The PDK used here is IHP SG13G2 with a modified .lib file: the timing, capacitance and power values were changed, while the .lef, .gds and wire RC files are unchanged. All results below are for the modified .lib, and differ from what the original PDK gives.

--- src/rtl/br_redirect_ctrl.sv ---
// Branch-resolution redirect controller: detects EX-stage mispredicts, issues a
// valid/ready redirect to fetch, drains the wrong-path IF/ID stages and counts mispredicts.
module br_redirect_ctrl #(
  parameter int unsigned FLUSH_CYCLES = 2,
  parameter int unsigned CNT_W        = 16
) (
  input  logic             clk,
  input  logic             rstn,
  input  logic             ex_valid,
  input  logic             ex_ifbr,
  input  logic [31:0]      ex_brresult,
  input  logic [31:0]      ex_pc,
  input  logic             ex_pred_taken,
  input  logic [31:0]      ex_pred_target,
  input  logic             ex_stall,
  input  logic             if_ready,
  output logic             redirect_valid,
  output logic [31:0]      redirect_pc,
  output logic             flush_if,
  output logic             flush_id,
  output logic             busy,
  output logic [CNT_W-1:0] mispredict_cnt
);

  typedef enum logic [1:0] {
    IDLE  = 2'd0,
    REDIR = 2'd1,
    DRAIN = 2'd2
  } state_t;

  localparam logic [3:0] DRAIN_LOAD = 4'(FLUSH_CYCLES - 1);

  state_t      state;
  logic [3:0]  drain_cnt;
  logic        resolve;
  logic        mispredict;
  logic [31:0] next_pc;

  // A stalled EX instruction is not final; it is evaluated once, when the stall lifts.
  always_comb begin
    resolve    = ex_valid & ~ex_stall & (state == IDLE);
    mispredict = (ex_ifbr != ex_pred_taken) |
                 (ex_ifbr & ex_pred_taken & (ex_brresult != ex_pred_target));
    next_pc    = ex_ifbr ? ex_brresult : (ex_pc + 32'd4);
  end

  always_ff @(posedge clk or negedge rstn) begin
    if (!rstn) begin
      state          <= IDLE;
      drain_cnt      <= '0;
      redirect_valid <= 1'b0;
      redirect_pc    <= '0;
      flush_if       <= 1'b0;
      flush_id       <= 1'b0;
      busy           <= 1'b0;
      mispredict_cnt <= '0;
    end else begin
      case (state)
        IDLE: begin
          if (resolve && mispredict) begin
            state          <= REDIR;
            redirect_valid <= 1'b1;
            redirect_pc    <= next_pc;
            flush_if       <= 1'b1;
            flush_id       <= 1'b1;
            busy           <= 1'b1;
            if (mispredict_cnt != '1) begin
              mispredict_cnt <= mispredict_cnt + CNT_W'(1);
            end
          end
        end
        REDIR: begin
          if (if_ready) begin
            redirect_valid <= 1'b0;
            drain_cnt      <= DRAIN_LOAD;
            state          <= DRAIN;
          end
        end
        DRAIN: begin
          if (drain_cnt == '0) begin
            state    <= IDLE;
            flush_if <= 1'b0;
            flush_id <= 1'b0;
            busy     <= 1'b0;
          end else begin
            drain_cnt <= drain_cnt - 4'd1;
          end
        end
        default: begin
          state          <= IDLE;
          redirect_valid <= 1'b0;
          flush_if       <= 1'b0;
          flush_id       <= 1'b0;
          busy           <= 1'b0;
        end
      endcase
    end
  end

endmodule

--- config.mk ---
export PLATFORM = ihp-sg13g2
export DESIGN_NAME = br_redirect_ctrl
export DESIGN_NICKNAME = d
export VERILOG_FILES = /design/src/rtl/br_redirect_ctrl.sv
export SDC_FILE = /design/constraint.sdc
export NUM_CORES = 1
export LEC_CHECK = 0
export BUFFER_PORTS_ARGS = -buffer_cell sg13g2_buf_2
export CORE_MARGIN = 25
export CORE_UTILIZATION = 45
export CTS_BUF_LIST = sg13g2_buf_4
export CTS_CLUSTER_DIAMETER = 80
export DETAILED_ROUTE_END_ITERATION = 7
export LIB_FILES = /design/modified/sg13g2_stdcell_typ_1p20V_25C.lib
export PLACE_DENSITY = 0.81
export SETUP_SLACK_MARGIN = 0.05
export SLEW_MARGIN = 20
export SYNTH_ARGS = -nofsm -noshare
export SYNTH_HDL_FRONTEND = slang
export SYNTH_SLANG_ARGS = --single-unit
--- constraint.sdc ---
create_clock -name clk -period 1.2 [get_ports clk]
set_clock_uncertainty 0.2 [all_clocks]
set_input_delay 0.06 -clock clk [delete_from_list [all_inputs] [get_ports clk]]
set_output_delay 0.06 -clock clk [all_outputs]
set_load 0.05 [all_outputs]
--- ihp-sg13g2_excerpts/config.mk ---
# Some lines of ihp-sg13g2/config.mk
# A value set with ?= is a default, which the design's own settings replace.
export DONT_USE_CELLS += \
sg13g2_lgcp_1 \
sg13g2_sighold \
sg13g2_slgcp_1 \
sg13g2_dfrbp_2
export IO_PLACER_V ?= Metal2
export IO_PLACER_H ?= Metal3
export CORE_MARGIN ?= 17.5
export PLACE_DENSITY ?= 0.65
export MIN_ROUTING_LAYER    ?= Metal2
export MAX_ROUTING_LAYER    ?= Metal5
--- ihp-sg13g2_excerpts/tech.lef ---
# Some lines of ihp-sg13g2/lef/sg13g2_tech.lef
LAYER Metal2
  TYPE ROUTING ;
  DIRECTION VERTICAL ;
  PITCH 0.48 ;
  WIDTH 0.20 ;
END Metal2
LAYER Metal3
  TYPE ROUTING ;
  DIRECTION HORIZONTAL ;
  PITCH 0.42 ;
  WIDTH 0.20 ;
END Metal3
LAYER Metal4
  TYPE ROUTING ;
  DIRECTION VERTICAL ;
  PITCH 0.48 ;
  WIDTH 0.20 ;
END Metal4
LAYER Metal5
  TYPE ROUTING ;
  DIRECTION HORIZONTAL ;
  PITCH 0.42 ;
  WIDTH 0.20 ;
END Metal5
# Some lines of ihp-sg13g2/lef/sg13g2_stdcell.lef
SITE CoreSite
  CLASS CORE ;
  SIZE 0.48 BY 3.78 ;
END CoreSite
--- ihp-sg13g2_excerpts/setRC.tcl ---
# Some lines of ihp-sg13g2/setRC.tcl
# kohm/um and pF/um, for estimates until the routed wires are extracted.
set_layer_rc -layer Metal2 -resistance 2.53519E-03 -capacitance 1.69121E-04
set_layer_rc -layer Metal3 -resistance 1.54329E-03 -capacitance 1.82832E-04
set_layer_rc -layer Metal4 -resistance 6.31424E-04 -capacitance 1.66454E-04
set_layer_rc -layer Metal5 -resistance 6.84051E-04 -capacitance 8.57431E-05
set_wire_rc -signal -resistance 2.07259E-03 -capacitance 1.73072E-04
set_wire_rc -clock -resistance 2.48603E-03 -capacitance 1.44812E-04
--- ihp-sg13g2_excerpts/modified/cells.lib ---
/* modified .lib: these are not the original PDK's values */
/* Excerpt of the modified library that the flow read. It holds, for a selection of cell families,
   the type with the most total area after synthesis of the first run. Some cells of the worst setup
   path after layout of the first run are included. Some of that path's arcs have their delay table,
   with only the index points near the path's slews and loads. Where several tables fit an arc's
   edges, the slowest sets its delay; tables that set no delay on this path are left out. The other
   tables are samples, cut to their first index points. Other cells, attributes and tables are
   omitted. */
/* /design/modified/sg13g2_stdcell_typ_1p20V_25C.lib (modified) */
library (sg13g2_stdcell_typ_1p20V_25C) {
  delay_model : table_lookup;
  capacitive_load_unit (1,pf);
  leakage_power_unit : "1pW";
  time_unit : "1ns";
  voltage_unit : "1V";
  input_threshold_pct_fall : 50;
  input_threshold_pct_rise : 50;
  nom_voltage : 1.2;
  output_threshold_pct_fall : 50;
  output_threshold_pct_rise : 50;
  slew_lower_threshold_pct_fall : 20;
  slew_lower_threshold_pct_rise : 20;
  slew_upper_threshold_pct_fall : 80;
  slew_upper_threshold_pct_rise : 80;
  power_lut_template (POWER_7x7ds1) {
    variable_1 : input_transition_time;
    variable_2 : total_output_net_capacitance;
  }
  lu_table_template (TIMING_DELAY_7x7ds1) {
    variable_1 : input_net_transition;
    variable_2 : total_output_net_capacitance;
  }
  power_lut_template (passive_POWER_7x1ds1) {
    variable_1 : input_transition_time;
  }
  cell (sg13g2_a21o_1) {
    area : 12.7008;
    cell_leakage_power : 253.274;
    pin (X) {
      direction : "output";
      function : "((A1*A2)+B1)";
      timing () {
        related_pin : "A1";
        timing_sense : positive_unate;
        timing_type : combinational;
        cell_rise (TIMING_DELAY_7x7ds1) {
          index_1 ("0.0186, 0.0966, 0.174");
          index_2 ("0.001, 0.0234");
          values ( \
            "0.0807687, 0.15146", \
            "0.116643, 0.187459", \
            "0.142067, 0.214006" \
          );
        }
      }
    }
    pin (A1) {
      direction : "input";
      capacitance : 0.00255453;
      rise_capacitance : 0.00254738;
      fall_capacitance : 0.00256168;
    }
    pin (A2) {
      direction : "input";
      capacitance : 0.0026389;
      rise_capacitance : 0.00268031;
      fall_capacitance : 0.00259748;
    }
    pin (B1) {
      direction : "input";
      capacitance : 0.00247373;
      rise_capacitance : 0.0025342;
      fall_capacitance : 0.00241327;
    }
  }
  cell (sg13g2_and3_1) {
    area : 12.7008;
    cell_leakage_power : 312.39;
    pin (X) {
      direction : "output";
      function : "(A*B*C)";
      timing () {
        related_pin : "A";
        timing_sense : positive_unate;
        timing_type : combinational;
        cell_rise (TIMING_DELAY_7x7ds1) {
          index_1 ("0.0186, 0.0966");
          index_2 ("0.001, 0.0234");
          values ( \
            "0.0854054, 0.157233", \
            "0.115615, 0.187927" \
          );
        }
      }
    }
    pin (A) {
      direction : "input";
      capacitance : 0.00299215;
      rise_capacitance : 0.00298375;
      fall_capacitance : 0.00300054;
    }
    pin (B) {
      direction : "input";
      capacitance : 0.002967;
      rise_capacitance : 0.00301671;
      fall_capacitance : 0.0029173;
    }
    pin (C) {
      direction : "input";
      capacitance : 0.00297653;
      rise_capacitance : 0.0030404;
      fall_capacitance : 0.00291265;
    }
  }
  cell (sg13g2_buf_2) {
    area : 9.072;
    pin (X) {
      direction : "output";
      function : "A";
      timing () {
        related_pin : "A";
        timing_sense : positive_unate;
        timing_type : combinational;
        cell_fall (TIMING_DELAY_7x7ds1) {
          index_1 ("0.0186, 0.0966");
          index_2 ("0.001, 0.0468");
          values ( \
            "0.0476172, 0.095603", \
            "0.0759164, 0.124916" \
          );
        }
      }
    }
    pin (A) {
      direction : "input";
      capacitance : 0.00298596;
      rise_capacitance : 0.00303582;
      fall_capacitance : 0.00293609;
    }
  }
  cell (sg13g2_buf_8) {
    area : 23.5872;
    cell_leakage_power : 1496.21;
    pin (X) {
      direction : "output";
      function : "A";
    }
    pin (A) {
      direction : "input";
      capacitance : 0.00976499;
      rise_capacitance : 0.00992809;
      fall_capacitance : 0.0096019;
    }
  }
  cell (sg13g2_dfrbpq_1) {
    area : 48.9888;
    cell_leakage_power : 1312.03;
    pin (Q) {
      direction : "output";
      function : "IQ";
      timing () {
        related_pin : "CLK";
        timing_sense : non_unate;
        timing_type : rising_edge;
        cell_rise (TIMING_DELAY_7x7ds1) {
          index_1 ("0.0186, 0.0966");
          index_2 ("0.0234, 0.039, 0.0648");
          values ( \
            "0.141796, 0.169518, 0.215515", \
            "0.166209, 0.194006, 0.239773" \
          );
        }
      }
    }
    pin (CLK) {
      direction : "input";
      capacitance : 0.00335131;
      rise_capacitance : 0.00359291;
      fall_capacitance : 0.00306944;
      internal_power () {
        rise_power (passive_POWER_7x1ds1) {
          index_1 ("0.0186, 0.0966, 0.174");
          values ( \
            "0.015576, 0.0150313, 0.0150685" \
          );
        }
      }
    }
    pin (D) {
      direction : "input";
      capacitance : 0.00171774;
      rise_capacitance : 0.00170553;
      fall_capacitance : 0.00172996;
    }
    pin (RESET_B) {
      direction : "input";
      capacitance : 0.00615486;
      rise_capacitance : 0.00616687;
      fall_capacitance : 0.00614484;
    }
    ff (IQ,IQN) {
      clear : "RESET_B'";
      clocked_on : "CLK";
      next_state : "D";
    }
  }
  cell (sg13g2_inv_1) {
    area : 5.4432;
    cell_leakage_power : 113.406;
    pin (Y) {
      direction : "output";
      function : "!(A)";
      timing () {
        related_pin : "A";
        timing_sense : negative_unate;
        timing_type : combinational;
        cell_rise (TIMING_DELAY_7x7ds1) {
          index_1 ("0.0186, 0.0966, 0.174");
          index_2 ("0.001, 0.0234");
          values ( \
            "0.0180969, 0.0747093", \
            "0.0350534, 0.112094", \
            "0.0435242, 0.141706" \
          );
        }
      }
    }
    pin (A) {
      direction : "input";
      capacitance : 0.00367034;
      rise_capacitance : 0.00373658;
      fall_capacitance : 0.00360411;
    }
  }
  cell (sg13g2_mux2_1) {
    area : 18.144;
    cell_leakage_power : 411.386;
    pin (X) {
      direction : "output";
      function : "(!S*A0)+(S*A1)";
      timing () {
        related_pin : "A0";
        timing_sense : positive_unate;
        timing_type : combinational;
        cell_rise (TIMING_DELAY_7x7ds1) {
          index_1 ("0.0186, 0.0966");
          index_2 ("0.001, 0.0234");
          values ( \
            "0.0894269, 0.169364", \
            "0.129626, 0.209939" \
          );
        }
      }
      internal_power () {
        related_pin : "S";
        rise_power (POWER_7x7ds1) {
          index_1 ("0.0186, 0.0966");
          index_2 ("0.001, 0.0234");
          values ( \
            "0.0139782, 0.0145643", \
            "0.0138376, 0.014394" \
          );
        }
      }
    }
    pin (A0) {
      direction : "input";
      capacitance : 0.00311422;
      rise_capacitance : 0.00316177;
      fall_capacitance : 0.00306665;
    }
    pin (A1) {
      direction : "input";
      capacitance : 0.00323076;
      rise_capacitance : 0.00327813;
      fall_capacitance : 0.0031834;
    }
    pin (S) {
      direction : "input";
      capacitance : 0.00565635;
      rise_capacitance : 0.00570818;
      fall_capacitance : 0.00560451;
    }
  }
  cell (sg13g2_nand2_1) {
    area : 7.2576;
    cell_leakage_power : 139.742;
    pin (Y) {
      direction : "output";
      function : "!(A*B)";
    }
    pin (A) {
      direction : "input";
      capacitance : 0.00334768;
      rise_capacitance : 0.00339606;
      fall_capacitance : 0.0032993;
    }
    pin (B) {
      direction : "input";
      capacitance : 0.00345462;
      rise_capacitance : 0.00359139;
      fall_capacitance : 0.00331783;
    }
  }
  cell (sg13g2_nand4_1) {
    area : 10.8864;
    pin (Y) {
      direction : "output";
      function : "!(A*B*C*D)";
      timing () {
        related_pin : "B";
        timing_sense : negative_unate;
        timing_type : combinational;
        cell_fall (TIMING_DELAY_7x7ds1) {
          index_1 ("0.0186, 0.0966, 0.174");
          index_2 ("0.001, 0.0234, 0.039");
          values ( \
            "0.0519929, 0.181915, 0.271218", \
            "0.0708863, 0.205294, 0.295036", \
            "0.0843413, 0.227464, 0.317866" \
          );
        }
      }
    }
    pin (A) {
      direction : "input";
      capacitance : 0.00333039;
      rise_capacitance : 0.00336687;
      fall_capacitance : 0.00329391;
    }
    pin (B) {
      direction : "input";
      capacitance : 0.00349199;
      rise_capacitance : 0.0036041;
      fall_capacitance : 0.00337988;
    }
    pin (C) {
      direction : "input";
      capacitance : 0.00351372;
      rise_capacitance : 0.00364057;
      fall_capacitance : 0.00338688;
    }
    pin (D) {
      direction : "input";
      capacitance : 0.00347923;
      rise_capacitance : 0.00362067;
      fall_capacitance : 0.00333781;
    }
  }
  cell (sg13g2_nor4_1) {
    area : 10.8864;
    cell_leakage_power : 170.593;
    pin (Y) {
      direction : "output";
      function : "!(A+B+C+D)";
      timing () {
        related_pin : "C";
        timing_sense : negative_unate;
        timing_type : combinational;
        cell_fall (TIMING_DELAY_7x7ds1) {
          index_1 ("0.174, 0.3294, 0.6408");
          index_2 ("0.001, 0.0234");
          values ( \
            "0.0465174, 0.10006", \
            "0.0603139, 0.133519", \
            "0.0780806, 0.182133" \
          );
        }
      }
    }
    pin (A) {
      direction : "input";
      capacitance : 0.00355423;
      rise_capacitance : 0.00351336;
      fall_capacitance : 0.0035951;
    }
    pin (B) {
      direction : "input";
      capacitance : 0.00357357;
      rise_capacitance : 0.00356271;
      fall_capacitance : 0.00358442;
    }
    pin (C) {
      direction : "input";
      capacitance : 0.00353707;
      rise_capacitance : 0.00355354;
      fall_capacitance : 0.00352059;
    }
    pin (D) {
      direction : "input";
      capacitance : 0.00337078;
      rise_capacitance : 0.00348011;
      fall_capacitance : 0.00326147;
    }
  }
  cell (sg13g2_nor4_2) {
    area : 21.7728;
    pin (Y) {
      direction : "output";
      function : "!(A+B+C+D)";
      timing () {
        related_pin : "B";
        timing_sense : negative_unate;
        timing_type : combinational;
        cell_rise (TIMING_DELAY_7x7ds1) {
          index_1 ("0.0186, 0.0966");
          index_2 ("0.0468, 0.078");
          values ( \
            "0.232537, 0.345091", \
            "0.248824, 0.361603" \
          );
        }
      }
    }
    pin (A) {
      direction : "input";
      capacitance : 0.00685307;
      rise_capacitance : 0.0067739;
      fall_capacitance : 0.00693223;
    }
    pin (B) {
      direction : "input";
      capacitance : 0.00680342;
      rise_capacitance : 0.00678277;
      fall_capacitance : 0.00682405;
    }
    pin (C) {
      direction : "input";
      capacitance : 0.00674975;
      rise_capacitance : 0.00678318;
      fall_capacitance : 0.00671632;
    }
    pin (D) {
      direction : "input";
      capacitance : 0.00658542;
      rise_capacitance : 0.00680523;
      fall_capacitance : 0.00636562;
    }
  }
  cell (sg13g2_o21ai_1) {
    area : 9.072;
    cell_leakage_power : 153.234;
    pin (Y) {
      direction : "output";
      function : "!((A1+A2)*B1)";
      timing () {
        related_pin : "A1";
        timing_sense : negative_unate;
        timing_type : combinational;
        cell_rise (TIMING_DELAY_7x7ds1) {
          index_1 ("0.0186, 0.0966");
          index_2 ("0.001, 0.0234, 0.039");
          values ( \
            "0.051468, 0.172193, 0.254858", \
            "0.0734182, 0.197145, 0.280027" \
          );
        }
      }
    }
    pin (A1) {
      direction : "input";
      capacitance : 0.00380985;
      rise_capacitance : 0.00391452;
      fall_capacitance : 0.00370518;
    }
    pin (A2) {
      direction : "input";
      capacitance : 0.00377488;
      rise_capacitance : 0.00398612;
      fall_capacitance : 0.00356364;
    }
    pin (B1) {
      direction : "input";
      capacitance : 0.00362688;
      rise_capacitance : 0.00372857;
      fall_capacitance : 0.00352519;
    }
  }
  cell (sg13g2_or2_1) {
    area : 9.072;
    pin (X) {
      direction : "output";
      function : "(A+B)";
      timing () {
        related_pin : "A";
        timing_sense : positive_unate;
        timing_type : combinational;
        cell_fall (TIMING_DELAY_7x7ds1) {
          index_1 ("0.0186, 0.0966");
          index_2 ("0.001, 0.0234");
          values ( \
            "0.08531, 0.144786", \
            "0.112321, 0.172553" \
          );
        }
      }
    }
    pin (A) {
      direction : "input";
      capacitance : 0.00232062;
      rise_capacitance : 0.00231174;
      fall_capacitance : 0.0023295;
    }
    pin (B) {
      direction : "input";
      capacitance : 0.00215929;
      rise_capacitance : 0.00220802;
      fall_capacitance : 0.00211055;
    }
  }
  cell (sg13g2_or4_1) {
    area : 14.5152;
    cell_leakage_power : 163.824;
    pin (X) {
      direction : "output";
      function : "(A+B+C+D)";
    }
    pin (A) {
      direction : "input";
      capacitance : 0.00243258;
      rise_capacitance : 0.00244496;
      fall_capacitance : 0.0024202;
    }
    pin (B) {
      direction : "input";
      capacitance : 0.00234732;
      rise_capacitance : 0.00238032;
      fall_capacitance : 0.00231434;
    }
    pin (C) {
      direction : "input";
      capacitance : 0.00231653;
      rise_capacitance : 0.00236445;
      fall_capacitance : 0.00226861;
    }
    pin (D) {
      direction : "input";
      capacitance : 0.00223935;
      rise_capacitance : 0.00233738;
      fall_capacitance : 0.00214133;
    }
  }
  cell (sg13g2_xnor2_1) {
    area : 14.5152;
    cell_leakage_power : 362.267;
    pin (Y) {
      direction : "output";
      function : "!(A^B)";
      internal_power () {
        related_pin : "B";
        rise_power (POWER_7x7ds1) {
          index_1 ("0.0186, 0.0966, 0.174");
          index_2 ("0.001, 0.0234, 0.039");
          values ( \
            "0.00890922, 0.00887219, 0.00867007", \
            "0.00853157, 0.00870813, 0.00866523", \
            "0.00853782, 0.00872375, 0.00866216" \
          );
        }
      }
    }
    pin (A) {
      direction : "input";
      capacitance : 0.00770185;
      rise_capacitance : 0.00774732;
      fall_capacitance : 0.00765638;
    }
    pin (B) {
      direction : "input";
      capacitance : 0.00697098;
      rise_capacitance : 0.00700017;
      fall_capacitance : 0.0069418;
    }
  }
  cell (sg13g2_xor2_1) {
    area : 14.5152;
    pin (X) {
      direction : "output";
      function : "(A^B)";
      timing () {
        related_pin : "B";
        timing_sense : positive_unate;
        timing_type : combinational;
        when : "!A";
        cell_fall (TIMING_DELAY_7x7ds1) {
          index_1 ("0.0186, 0.0966");
          index_2 ("0.001, 0.0234");
          values ( \
            "0.0526269, 0.0922194", \
            "0.0729157, 0.113447" \
          );
        }
      }
    }
    pin (A) {
      direction : "input";
      capacitance : 0.00787102;
      rise_capacitance : 0.0079647;
      fall_capacitance : 0.00777733;
    }
    pin (B) {
      direction : "input";
      capacitance : 0.00703579;
      rise_capacitance : 0.00714697;
      fall_capacitance : 0.0069246;
    }
  }
}
The following results are with the modified .lib, not the original.
Word level (Yosys, flattened, before mapping) --
Index checks and enable logic that the tools add are counted. W data, S select, Z words.
Storage, ports and cells: bits in registers 56, latch bits 0, bits in writable memories 0, memory bits (read-only) 0, bits of input ports 103, output and inout bits 52, logic and storage cells 49, memories 0
Cells by class: add/sub/neg operators 3, $mul 0, div/mod/pow operators 0, magnitude comparators 0, eq/ne operators 9, shift operators 0, muxes and demuxes 13, bitwise gates (word level) 8, reductions and logical operators 10
Operator list (count):
- $add A32 B3 Y32 const B | 1
- $mux W32 | 1
- $ne A32 B32 Y1 | 1
- $add A16 B1 Y16 const B | 1
- $ne A16 B16 Y1 const B | 1
- $reduce_and A3 Y1 | 5
- $mux W4 | 2
- $pmux W4 S2 | 1
- $mux W2 | 3
- $ne A2 B2 Y1 const B | 3
- $pmux W1 S3 | 2
- $pmux W2 S3 | 1
- $and A1 B1 Y1 | 4
- $logic_not A4 Y1 | 1
- $sub A4 B1 Y4 const B | 1
- $mux W1 | 3
- $not A1 Y1 | 3
- $eq A2 B1 Y1 const B | 1
- $eq A2 B2 Y1 const B | 1
- $logic_not A2 Y1 | 1
- $ne A2 B1 Y1 const B | 1
- $reduce_and A2 Y1 | 1
- $reduce_bool A2 Y1 | 1
- $logic_and A1 B1 Y1 | 1
- 2 further kinds | 2

Depth between registers and ports, before layout --
Gate-level depths: netlist of the first run.
word-level depth 6, gate-level depth with buffers 9, gate-level depth less buffers 6

Worst setup path before layout of the first run --
No wires, ideal clock.
path kind input to register, start point input ex_pc[16], end point register redirect_pc[29], library setup time 0.080 ns, arrival time 0.871 ns, data required time 0.920 ns, setup slack 0.049 ns, stages on the path 7, buffers on the path 1, cells stage by stage nand4_1 -> or4_1 -> buf_4 -> nor3_2 -> nor3_1 -> or4_1 -> mux2_1
Between the ends: word-level cells in the longest chain between the ends 2
RTL lines:
- from (decl) | RTL line 12 | input logic [31:0] ex_pc,
- $add A32 B3 Y32 | RTL line 44 | next_pc = ex_ifbr ? ex_brresult : (ex_pc + 32'd4);
- $mux W32 | RTL line 44
- to (signal assigned) | RTL line 63 | redirect_pc <= next_pc;
- to (decl) | RTL line 18 | output logic [31:0] redirect_pc,
No other way between the ends. A chain may end at the register's enable or synchronous reset.

Worst setup path in the final report of the first run --
start point register mispredict_cnt[0], end point register mispredict_cnt[9]
Between the ends: word-level cells in the longest chain between the ends 2, elaborated cells on any way between the ends 3, those cells by class add/sub (1); eq/ne (1); reduce/logical (1)
RTL lines:
- from (decl) | RTL line 22 | output logic [CNT_W-1:0] mispredict_cnt
- from (signal assigned) | RTL line 68 | mispredict_cnt <= mispredict_cnt + CNT_W'(1);
- branches (longest 2 deep; another with $add A16 B1 Y16)
Several ways; the timed one is not identified.

The excerpt's cells in the synthesized netlist of the first run --
Cells by type:
- dfrbpq_1 | count 56, total area 2743.4 um2
- xnor2_1 | count 44, total area 638.7 um2
- mux2_1 | count 35, total area 635.0 um2
- xor2_1 | count 28, total area 406.4 um2
- nand2_1 | count 44, total area 319.3 um2
- o21ai_1 | count 32, total area 290.3 um2
- nand4_1 | count 22, total area 239.5 um2
- nor4_1 | count 14, total area 152.4 um2
- buf_8 | count 5, total area 117.9 um2
- and3_1 | count 5, total area 63.5 um2
- a21o_1 | count 4, total area 50.8 um2
- inv_1 | count 9, total area 49.0 um2
- nor4_2 | count 2, total area 43.5 um2
- or4_1 | count 2, total area 29.0 um2
- or2_1 | count 1, total area 9.1 um2
- other types (13) | count 91, total area 834.6 um2
- total | count 394, total area 6622.6 um2

Worst setup path after layout of the first run, arc by arc --
Extracted parasitics: loads include the wires, and delays are computed at the effective capacitance, not at the whole load.
Launch: path kind register to register, launch clock arrival 0.1803 ns
Arcs:
- dfrbpq_1 | timing arc CLK -> Q, edge in and out rise -> rise, input wire delay 0.0000 ns, input slew 0.0390 ns, load capacitance 0.0265 pF, cell delay 0.1536 ns, arrival at the output 0.3339 ns
- nand4_1 | timing arc B -> Y, edge in and out rise -> fall, input wire delay 0.0002 ns, input slew 0.0726 ns, load capacitance 0.0040 pF, cell delay 0.0828 ns, arrival at the output 0.4169 ns
- buf_2 | timing arc A -> X, edge in and out fall -> fall, input wire delay 0.0000 ns, input slew 0.0635 ns, load capacitance 0.0188 pF, cell delay 0.0826 ns, arrival at the output 0.4996 ns
- or2_1 | timing arc A -> X, edge in and out fall -> fall, input wire delay 0.0003 ns, input slew 0.0324 ns, load capacitance 0.0216 pF, cell delay 0.1447 ns, arrival at the output 0.6445 ns
- nor4_2 | timing arc B -> Y, edge in and out fall -> rise, input wire delay 0.0001 ns, input slew 0.0776 ns, load capacitance 0.0476 pF, cell delay 0.2475 ns, arrival at the output 0.8921 ns
- nor4_1 | timing arc C -> Y, edge in and out rise -> fall, input wire delay 0.0004 ns, input slew 0.2684 ns, load capacitance 0.0110 pF, cell delay 0.0840 ns, arrival at the output 0.9765 ns
- xor2_1 | timing arc B -> X, edge in and out fall -> fall, input wire delay 0.0002 ns, input slew 0.0562 ns, load capacitance 0.0057 pF, cell delay 0.0707 ns, arrival at the output 1.0474 ns
End of the path: arrival time 1.0474 ns, data required time 1.1081 ns, setup slack 0.0607 ns

The following results are with the modified .lib, not the original.
==> results of run 1 <==
==> metal layers <==
metal | global-route usage | part of all wire
Metal5 | 0 | 0.0020
Metal4 | 0.00776 | 0.069
Metal3 | 0.138 | 0.43
Metal2 | 0.232 | 0.50
==> Yosys cell counts (all sizes together) <==
master / count / area (sq um)
dfrbpq: 56 / 2740
nand2: 44 / 319
xnor2: 44 / 639
mux2: 35 / 635
o21ai: 32 / 290
xor2: 28 / 406
buf: 23 / 285
nand3: 22 / 200
nand4: 22 / 240
nor4: 16 / 196
nor3: 15 / 143
nor2: 12 / 87.1
inv: 9 / 49.0
and2: 6 / 54.4
nor2b: 6 / 54.4
a21oi: 5 / 45.4
and3: 5 / 63.5
a21o: 4 / 50.8
nand2b: 3 / 27.2
and4: 2 / 29.0
or4: 2 / 29.0
nand3b: 1 / 12.7
or2: 1 / 9.07
or3: 1 / 14.5
==> sequential cells by signal (all words and copies together), names as in the netlist <==
| name | flops |
|---|---|
| redirect_pc | 32 |
| mispredict_cnt | 16 |
| drain_cnt | 4 |
| state | 2 |
| busy | 1 |
| redirect_valid | 1 |
==> worst max path at each step <==
stage	end	slack [ps]	cells past startpoint
after floorplan	mispredict_cnt[8]	50	6
after global placement	redirect_pc[5]	-60	8
after detailed placement	redirect_pc[3]	-60	8
after CTS	redirect_pc[3]	50	6
after global routing	mispredict_cnt[9]	30	6
final	mispredict_cnt[9]	60	6
==> through the flow <==
stage               power, mW  utilization  worst slack (ps)  instances  setup TNS [ps]
CTS                      9.62        0.661              52.7        650               0
finish                   9.66        0.671              60.7        656               0
floorplan                7.33            -              50.8        394               0
global route             9.98        0.671              26.8        656               0
detailed placement       8.62        0.590             -57.1        587           -1200
global placement         8.56        0.589             -60.7        586           -1530
==> cells by family (layout without fill, tap and decap cells) <==
| group | Yosys count | after routing | synth area share |
|---|---|---|---|
| mux | 35 | 35 | 0.0959 |
| flops | 56 | 56 | 0.414 |
| compound gates | 41 | 41 | 0.0584 |
| buf+inv | 32 | 294 | 0.0504 |
| xor+xnor | 72 | 72 | 0.158 |
| simple gates | 158 | 158 | 0.223 |
==> final cells by class <==
cell class / instances / area, sq um
timing repair buffer: 276 / 2960
multi-input combinational: 306 / 3590
fill: 677 / 4640
inverter: 9 / 49.0
clock buffer: 9 / 131
sequential: 56 / 2740
==> power by group <==
part	switching, mW	internal (mW)	total [mW]
clock network	0.424	0.418	0.842
logic	1.91	1.67	3.58
registers	0.329	4.91	5.24
==> worst register-to-register path, stage delays in order, from the launching register on <==
cell      delay (ps)
dfrbpq_1         150
nand4_1           80
buf_2             80
or2_1            140
nor4_2           250
nor4_1            80
xor2_1            70
==> repair_timing <==
item	in CTS	in global routing
setup buffers	0	6
gates resized for setup	1	11
endpoints found under the setup margin	31	41
endpoints found under the hold margin	52	2
pin swaps	1	3
==> results_dict.tcl, run 1 <==
set metrics [dict create \
    crit_slowest_cell "nor4_2" \
    end_kind "flop" \
    wl_metal4_mm 1.41 \
    reg2reg_slack_ps 60 \
    pwr_density_cell_mw_per_mm2 1020 \
    diodes 0 \
    wl_metal2_mm 10.2 \
    via_per_inst 6.02 \
    yosysWarnings 1 \
    cp_max_fo 7 \
    startpoint "mispredict_cnt[0]" \
    die_h_microns 171 \
    cp_slowest_stage_delay_ps 250 \
    r2r_cells 6 \
    place_congestion 0.610 \
    dr.pass1.iters 7 \
    cts_tree "built" \
    setup_viol 0 \
    tightest_slew_ps 268 \
    io-pin-count 155 \
    slew_headroom 0.893 \
    clock-sinks 56 \
    syn_area_sq_mm 0.00662 \
    placed_cell_area_sq_mm 0.00832 \
    area_delta_synth_final_pct 43.1 \
    grt_pass1_vias 3938 \
    required_ps 1110 \
    drv_slew 0 \
    grt_start_max_net_pins 9 \
    dp_hpwl_mm 15.9 \
    start_util 0.469 \
    hold_class "input pin to flop" \
    routed-wl-metal3_mm 8.75 \
    ys_types 28 \
    taps 0 \
    portBuffers 154 \
    die_w_microns 171 \
    wirelength_mm 20.4 \
    cp.arrival_ps 1050 \
    cts_buffers 9 \
    hold_start "ex_stall" \
    synth_fp_nets 497 \
    clockBufferDepth 2 \
    final_common_cell "buf_2" \
    die-area_sq_mm 0.0293 \
    r2r_start "mispredict_cnt[0]" \
    r2r_end "mispredict_cnt[9]" \
    grt_pass1_wl_mm 29.1 \
    ys_seq_area_frac 0.414 \
    hold_violations 3 \
    fin_crit_ps 1140 \
    groute.usage.overall 0.0917 \
    drtAntennaViolNets 0 \
    final_area_sq_mm 0.00948 \
    critPathKind "flop to flop" \
    fin_hold_ws_ps -11.0 \
    rows 31 \
    vdd_drop_max_mv 16.7 \
    drt_first_iter_violations 302 \
    layout_common_cells "167 x buf_2, 56 x dfrbpq_1, 54 x dlygate4sd3_1" \
    fin_nets 761 \
    start_kind "flop" \
    syn_inst 394 \
    route.detailed.drc 0 \
    fmax_mhz 878 \
    violations "negative hold slack" \
    grt_antenna_before_repair 0 \
    drv_cap 0 \
    synth_area_per_cell_sq_um 16.8 \
    crit_chain "nand4_1, buf_2, or2_1, nor4_2, nor4_1, xor2_1" \
    clk_latency_ps 180 \
    timing.critical_path.buf_inv 1 \
    holdPathStages 6 \
    rsz0062_at_grt "no" \
    coreArea_sq_mm 0.0141 \
    ys_ff_latch 56 \
    root_buffer "buf_4" \
    p_leak_nw 667 \
    drv_fanout 0 \
    whs_endpoint "mispredict_cnt[11]" \
    ctsHoldBuffers 54 \
    clk_pin_slew_ps 40 \
    status "finished with violations" \
    grt_overflow 0 \
    crit_family "simple AND/OR/NAND/NOR gates" \
    drive_gt1_frac 0.299 \
    num_vias 3948 \
    htree_levels 3 \
    wl_per_cell_microns 31.1 \
    finalCritPeriodShare 0.949 \
]
Note: power is estimated with default switching activity, not from simulation.
==> inputs of run 2 (changes only) <==
Settings changed: PLACE_DENSITY 0.81 to unset, PLACE_DENSITY_LB_ADDON set to 0.25.
Clock period 1.2 ns to 1.4 ns, I/O delays scaled along.
The following results are with the modified .lib, not the original.
==> run 2 against run 1 <==
Against the previous run: the flow still finishes with violations (negative hold slack); critical path depth grew 3; flip-flop and latch count unchanged; first-iteration DRC count is 16% lower; worst hold slack lost 7.3 ps; critical path type is now input pin to flop; largest cell class unchanged.
==> results_dict.tcl, run 2 (synthesis gave the netlist of run 1 again) <==
set metrics [dict create \
    root_buffer "buf_4" \
    die_w_microns 171 \
    drive_gt1_frac 0.284 \
    start_util 0.469 \
    grt_overflow 0 \
    drt_first_iter_violations 253 \
    cp.arrival_ps 1210 \
    die_h_microns 171 \
    fmax_mhz 766 \
    grt_antenna_before_repair 0 \
    wirelength_mm 19.1 \
    fin_hold_ws_ps -18.3 \
    wl_metal2_mm 9.60 \
    taps 0 \
    top_register "redirect_pc" \
    drv_fanout 0 \
    final_util 0.654 \
    hold_class "input pin to flop" \
    clk_latency_ps 180 \
    clk_pin_slew_ps 40 \
    num_vias 3700 \
    largest_reg_flops 32 \
    cts_tree "built" \
    place_congestion 0.605 \
    reg2reg_slack_ps 170 \
    ctsHoldBuffers 66 \
    clockBufferDepth 2 \
    finalCritPeriodShare 0.932 \
    fin_crit_ps 1310 \
    wl_metal4_microns 903 \
    startpoint "ex_pc[14]" \
    hold_start "ex_valid" \
    clock-sinks 56 \
    fin_nets 738 \
    holdPathStages 7 \
    route.detailed.drc 0 \
    area_delta_synth_final_pct 39.4 \
    p_leak_nw 685 \
    diodes 0 \
    layout_common_cells "161 x buf_2, 66 x dlygate4sd3_1, 56 x dfrbpq_1, 44 x xnor2_1, 44 x nand2_1" \
    setup_viol 0 \
    status "finished with violations" \
    pwr_density_cell_mw_per_mm2 885 \
    top_regs "redirect_pc: 32 flops, mispredict_cnt: 16 flops, drain_cnt: 4 flops" \
    portBuffers 154 \
    tightest_slew_ps 220 \
    violations "negative hold slack" \
    grt_start_max_net_pins 9 \
    rows 31 \
    routed-wl-metal3_mm 8.54 \
    dp_hpwl_mm 15.0 \
    top_layer_used "Metal5" \
    multi_input_area_sq_mm 0.00356 \
    required_ps 1310 \
    wl_per_cell_microns 30.1 \
    placed_cell_area_sq_mm 0.00795 \
    coreArea_sq_mm 0.0141 \
    rsz0062_at_grt "no" \
    dr.pass1.iters 4 \
    grt_pass1_wl_mm 27.6 \
    regArea_sq_mm 0.00274 \
    die-area_sq_mm 0.0293 \
    vdd_drop_max_mv 20.7 \
    groute.usage.overall 0.0862 \
    start_kind "input pin" \
    whs_endpoint "mispredict_cnt[12]" \
    final_area_sq_mm 0.00923 \
    via_per_inst 5.85 \
    io-pin-count 155 \
    critPathKind "input pin to flop" \
    slew_headroom 0.912 \
    drv_cap 0 \
    end_kind "flop" \
    drtAntennaViolNets 0 \
    r2r_end "mispredict_cnt[2]" \
    n_fill_cell 699 \
    final_common_cell "buf_2" \
    grt_pass1_vias 3873 \
    cp_max_fo 6 \
    r2r_start "state[1]" \
    htree_levels 3 \
    r2r_cells 6 \
    drv_slew 0 \
    finalSetupTns_ps 0 \
    cts_buffers 9 \
    hold_violations 3 \
]
[run 2: worst max-delay path by stage]
stage / endpoint / slack (ps) / cells after the start
2_1_floorplan: redirect_pc[29] / 240 / 7
3_3_place_gp: redirect_pc[29] / 80 / 8
3_5_place_dp: redirect_pc[29] / 60 / 8
4_1_cts: redirect_pc[20] / 50 / 9
5_1_grt: redirect_pc[25] / 50 / 9
6_report: redirect_pc[25] / 90 / 9
[run 2: metal layers]
layer / vias to the layer above / global-route usage
Metal1: 1896 / -
Metal2: 1679 / 0.211
Metal5: - / 0
Metal3: 123 / 0.137
Metal4: 2 / 0.00435
[run 2: layout make-up]
class,instances,area share
flip-flops and latches,56,0.297
repair buffers,253,0.298
inverters,9,0.00531
clock buffers,9,0.0142
multi-input cells,306,0.386
[run 2: timing repair]
item	CTS	global route
endpoints found under the hold margin	55	2
setup buffers	0	4
resized for setup	0	9
endpoints found under the setup margin	0	33
[run 2: power breakdown]
group | internal [mW] | total, mW | switching (mW)
clock network | 0.359 | 0.737 | 0.378
registers | 4.21 | 4.49 | 0.277
logic | 1.38 | 2.94 | 1.56
total | 5.95 | 8.17 | 2.22
[run 2: critical path: stages]
cell,delay [ps]
buf_2,60
nand4_1,90
buf_1,100
or4_1,250
nor3_1,100
xnor2_1,70
o21ai_1,50
dlygate4sd3_1,300
mux2_1,130
[run 2: metrics by stage]
| step | power (mW) | setup slack [ps] | std cells |
|---|---|---|---|
| 3_3_place_gp | 7.26 | 81.2 | 554 |
| 4_1_cts | 8.20 | 54.4 | 629 |
| 3_5_place_dp | 7.28 | 59.2 | 554 |
| 5_1_grt | 8.45 | 49.7 | 633 |
| 2_1_floorplan | 6.29 | 239 | 394 |
| 6_report | 8.17 | 94.9 | 633 |
==> inputs of run 3 (changes only) <==
Settings changed: PLACE_DENSITY set to 0.82, PLACE_DENSITY_LB_ADDON 0.25 to unset.
The following results are with the modified .lib, not the original.
==> run 3 against run 2 <==
Against the previous run: the run now ends clean; cell area about the same; non-clock buffer count down 4; final cell count down 0.63%; via count is 4.9% higher; global-route usage is 0.73 points higher; register-to-register slack worse by 30 ps; sequential power about the same; flip-flop and latch count unchanged; critical endpoint is now redirect_pc[22]; largest power group unchanged; highest routed layer unchanged.
==> results_dict.tcl, run 3 (synthesis gave the netlist of run 1 again) <==
set metrics [dict create \
    root_buffer "buf_4" \
    drv_slew 0 \
    place_congestion 0.620 \
    sw_frac_of_total 0.275 \
    rsz0062_at_grt "no" \
    grt_antenna_before_repair 0 \
    layout_common_cells "157 x buf_2, 65 x dlygate4sd3_1, 56 x dfrbpq_1, 44 x xnor2_1, 44 x nand2_1" \
    fin_crit_ps 1320 \
    finalCritPeriodShare 0.943 \
    diodes 0 \
    top_regs "redirect_pc: 32 flops, mispredict_cnt: 16 flops, drain_cnt: 4 flops" \
    dr.pass1.iters 4 \
    dp.cells 554 \
    area_delta_synth_final_pct 39.5 \
    top_register "redirect_pc" \
    grt_pass1_vias 3890 \
    via_per_inst 6.17 \
    slew_headroom 0.897 \
    drive_gt1_frac 0.286 \
    cts_tree "built" \
    grt_start_max_net_pins 9 \
    pwr_density_cell_mw_per_mm2 888 \
    wirelength_mm 20.5 \
    drtAntennaViolNets 0 \
    r2r_cells 6 \
    required_ps 1300 \
    fmax_mhz 758 \
    wl_per_cell_microns 32.5 \
    route.detailed.drc 0 \
    drv_fanout 0 \
    taps 0 \
    combPwrFrac 0.362 \
    p_leak_nw 695 \
    finalSetupTns_ps 0 \
    die_w_microns 171 \
    grt_overflow 0 \
    tightest_slew_ps 258 \
    dp_hpwl_mm 15.5 \
    start_kind "input pin" \
    critPathKind "input pin to flop" \
    holdPathStages 2 \
    portBuffers 154 \
    hold_violations 0 \
    worst_slack_ps 80.0 \
    clk_pin_slew_ps 40 \
    vdd_drop_max_mv 17.8 \
    setup_viol 0 \
    fin_hold_ws_ps 3.15 \
    htree_levels 3 \
    p_sw_mw 2.26 \
    cp.arrival_ps 1220 \
    pwr-share-seq 0.549 \
    cp_max_fo 8 \
    rows 31 \
    final_cells 629 \
    die_h_microns 171 \
    clockBufferDepth 2 \
    groute.usage.overall 0.0935 \
    largest_reg_flops 32 \
    start_util 0.469 \
    die-area_sq_mm 0.0293 \
    num_vias 3883 \
    place_ws_ps 60.8 \
    intPower_mw 5.95 \
    finalPower_mw 8.20 \
    io-pin-count 155 \
    status "finished clean" \
    coreArea_sq_mm 0.0141 \
    drv_cap 0 \
    grt_pass1_wl_mm 29.7 \
    clkPwrFrac 0.089 \
    end_kind "flop" \
    hold_class "flop to flop" \
    clock-sinks 56 \
    fin_nets 734 \
    cts_buffers 9 \
    final_common_cell "buf_2" \
    clk_latency_ps 180 \
    drt_first_iter_violations 254 \
]
## run 3: cell types whose count changed in the layout (fill, tap and decap cells not counted), moves of 2 or more
| cell | delta |
|---|---|
| buf_1 | -2 |
| buf_2 | -4 |
| buf_4 | +2 |
| nor4_1 | -2 |
| nor4_2 | +2 |
## run 3: cell type report
class / instances / area [sq um]
Fill cell: 678 / 4880
Sequential cell: 56 / 2740
Clock buffer: 9 / 131
Multi-Input combinational cell: 306 / 3580
Inverter: 9 / 49.0
Timing Repair Buffer: 249 / 2730
## run 3: routing by layer
| layer | wire length, microns | track usage |
|---|---|---|
| Metal2 | 10300 | 0.235 |
| Metal3 | 8990 | 0.144 |
| Metal4 | 1140 | 0.00590 |
| Metal5 | 3 | 0 |
## run 3: worst paths after layout
kind	slack, ps	from	to
setup / recovery	80	ex_pc[10]	redirect_pc[22]
hold / removal	3	drain_cnt[3]	drain_cnt[2]
setup reg to reg	140	mispredict_cnt[1]	mispredict_cnt[11]
hold reg to reg	3	drain_cnt[3]	drain_cnt[2]
max in group asynchronous	480	rstn	mispredict_cnt[6]
min in group asynchronous	140	rstn	redirect_pc[26]
## run 3: through the flow
| step | instance area (sq um) | utilization |
|---|---|---|
| after global placement | 7970 | 0.564 |
| after global routing | 9240 | 0.654 |
| after detailed placement | 7970 | 0.564 |
| after CTS | 9160 | 0.649 |
| after floorplan | 6620 | - |
| final | 9240 | 0.654 |
## run 3: power groups by stage
stage	Combinational (mW)	Clock (mW)	Sequential, mW
floorplan	0.925	0	5.36
global placement	2.73	0	4.53
detailed placement	2.77	0	4.54
CTS	2.96	0.747	4.51
global route	3.12	0.811	4.57
finish	2.97	0.728	4.50
## run 3: worst max-delay path: stages
cell and delay (ps):
buf_2 90, nand4_1 200, nor4_2 140, buf_8 90, nand3_1 80, xor2_1 80, o21ai_1 80, dlygate4sd3_1 310
mux2_1 100
## run 3: repair_timing
item,in CTS,in global routing
resized for setup,0,10
setup buffers,0,1
endpoints found under the hold margin,49,0
hold buffers,65,0
setup endpoints to repair,0,45
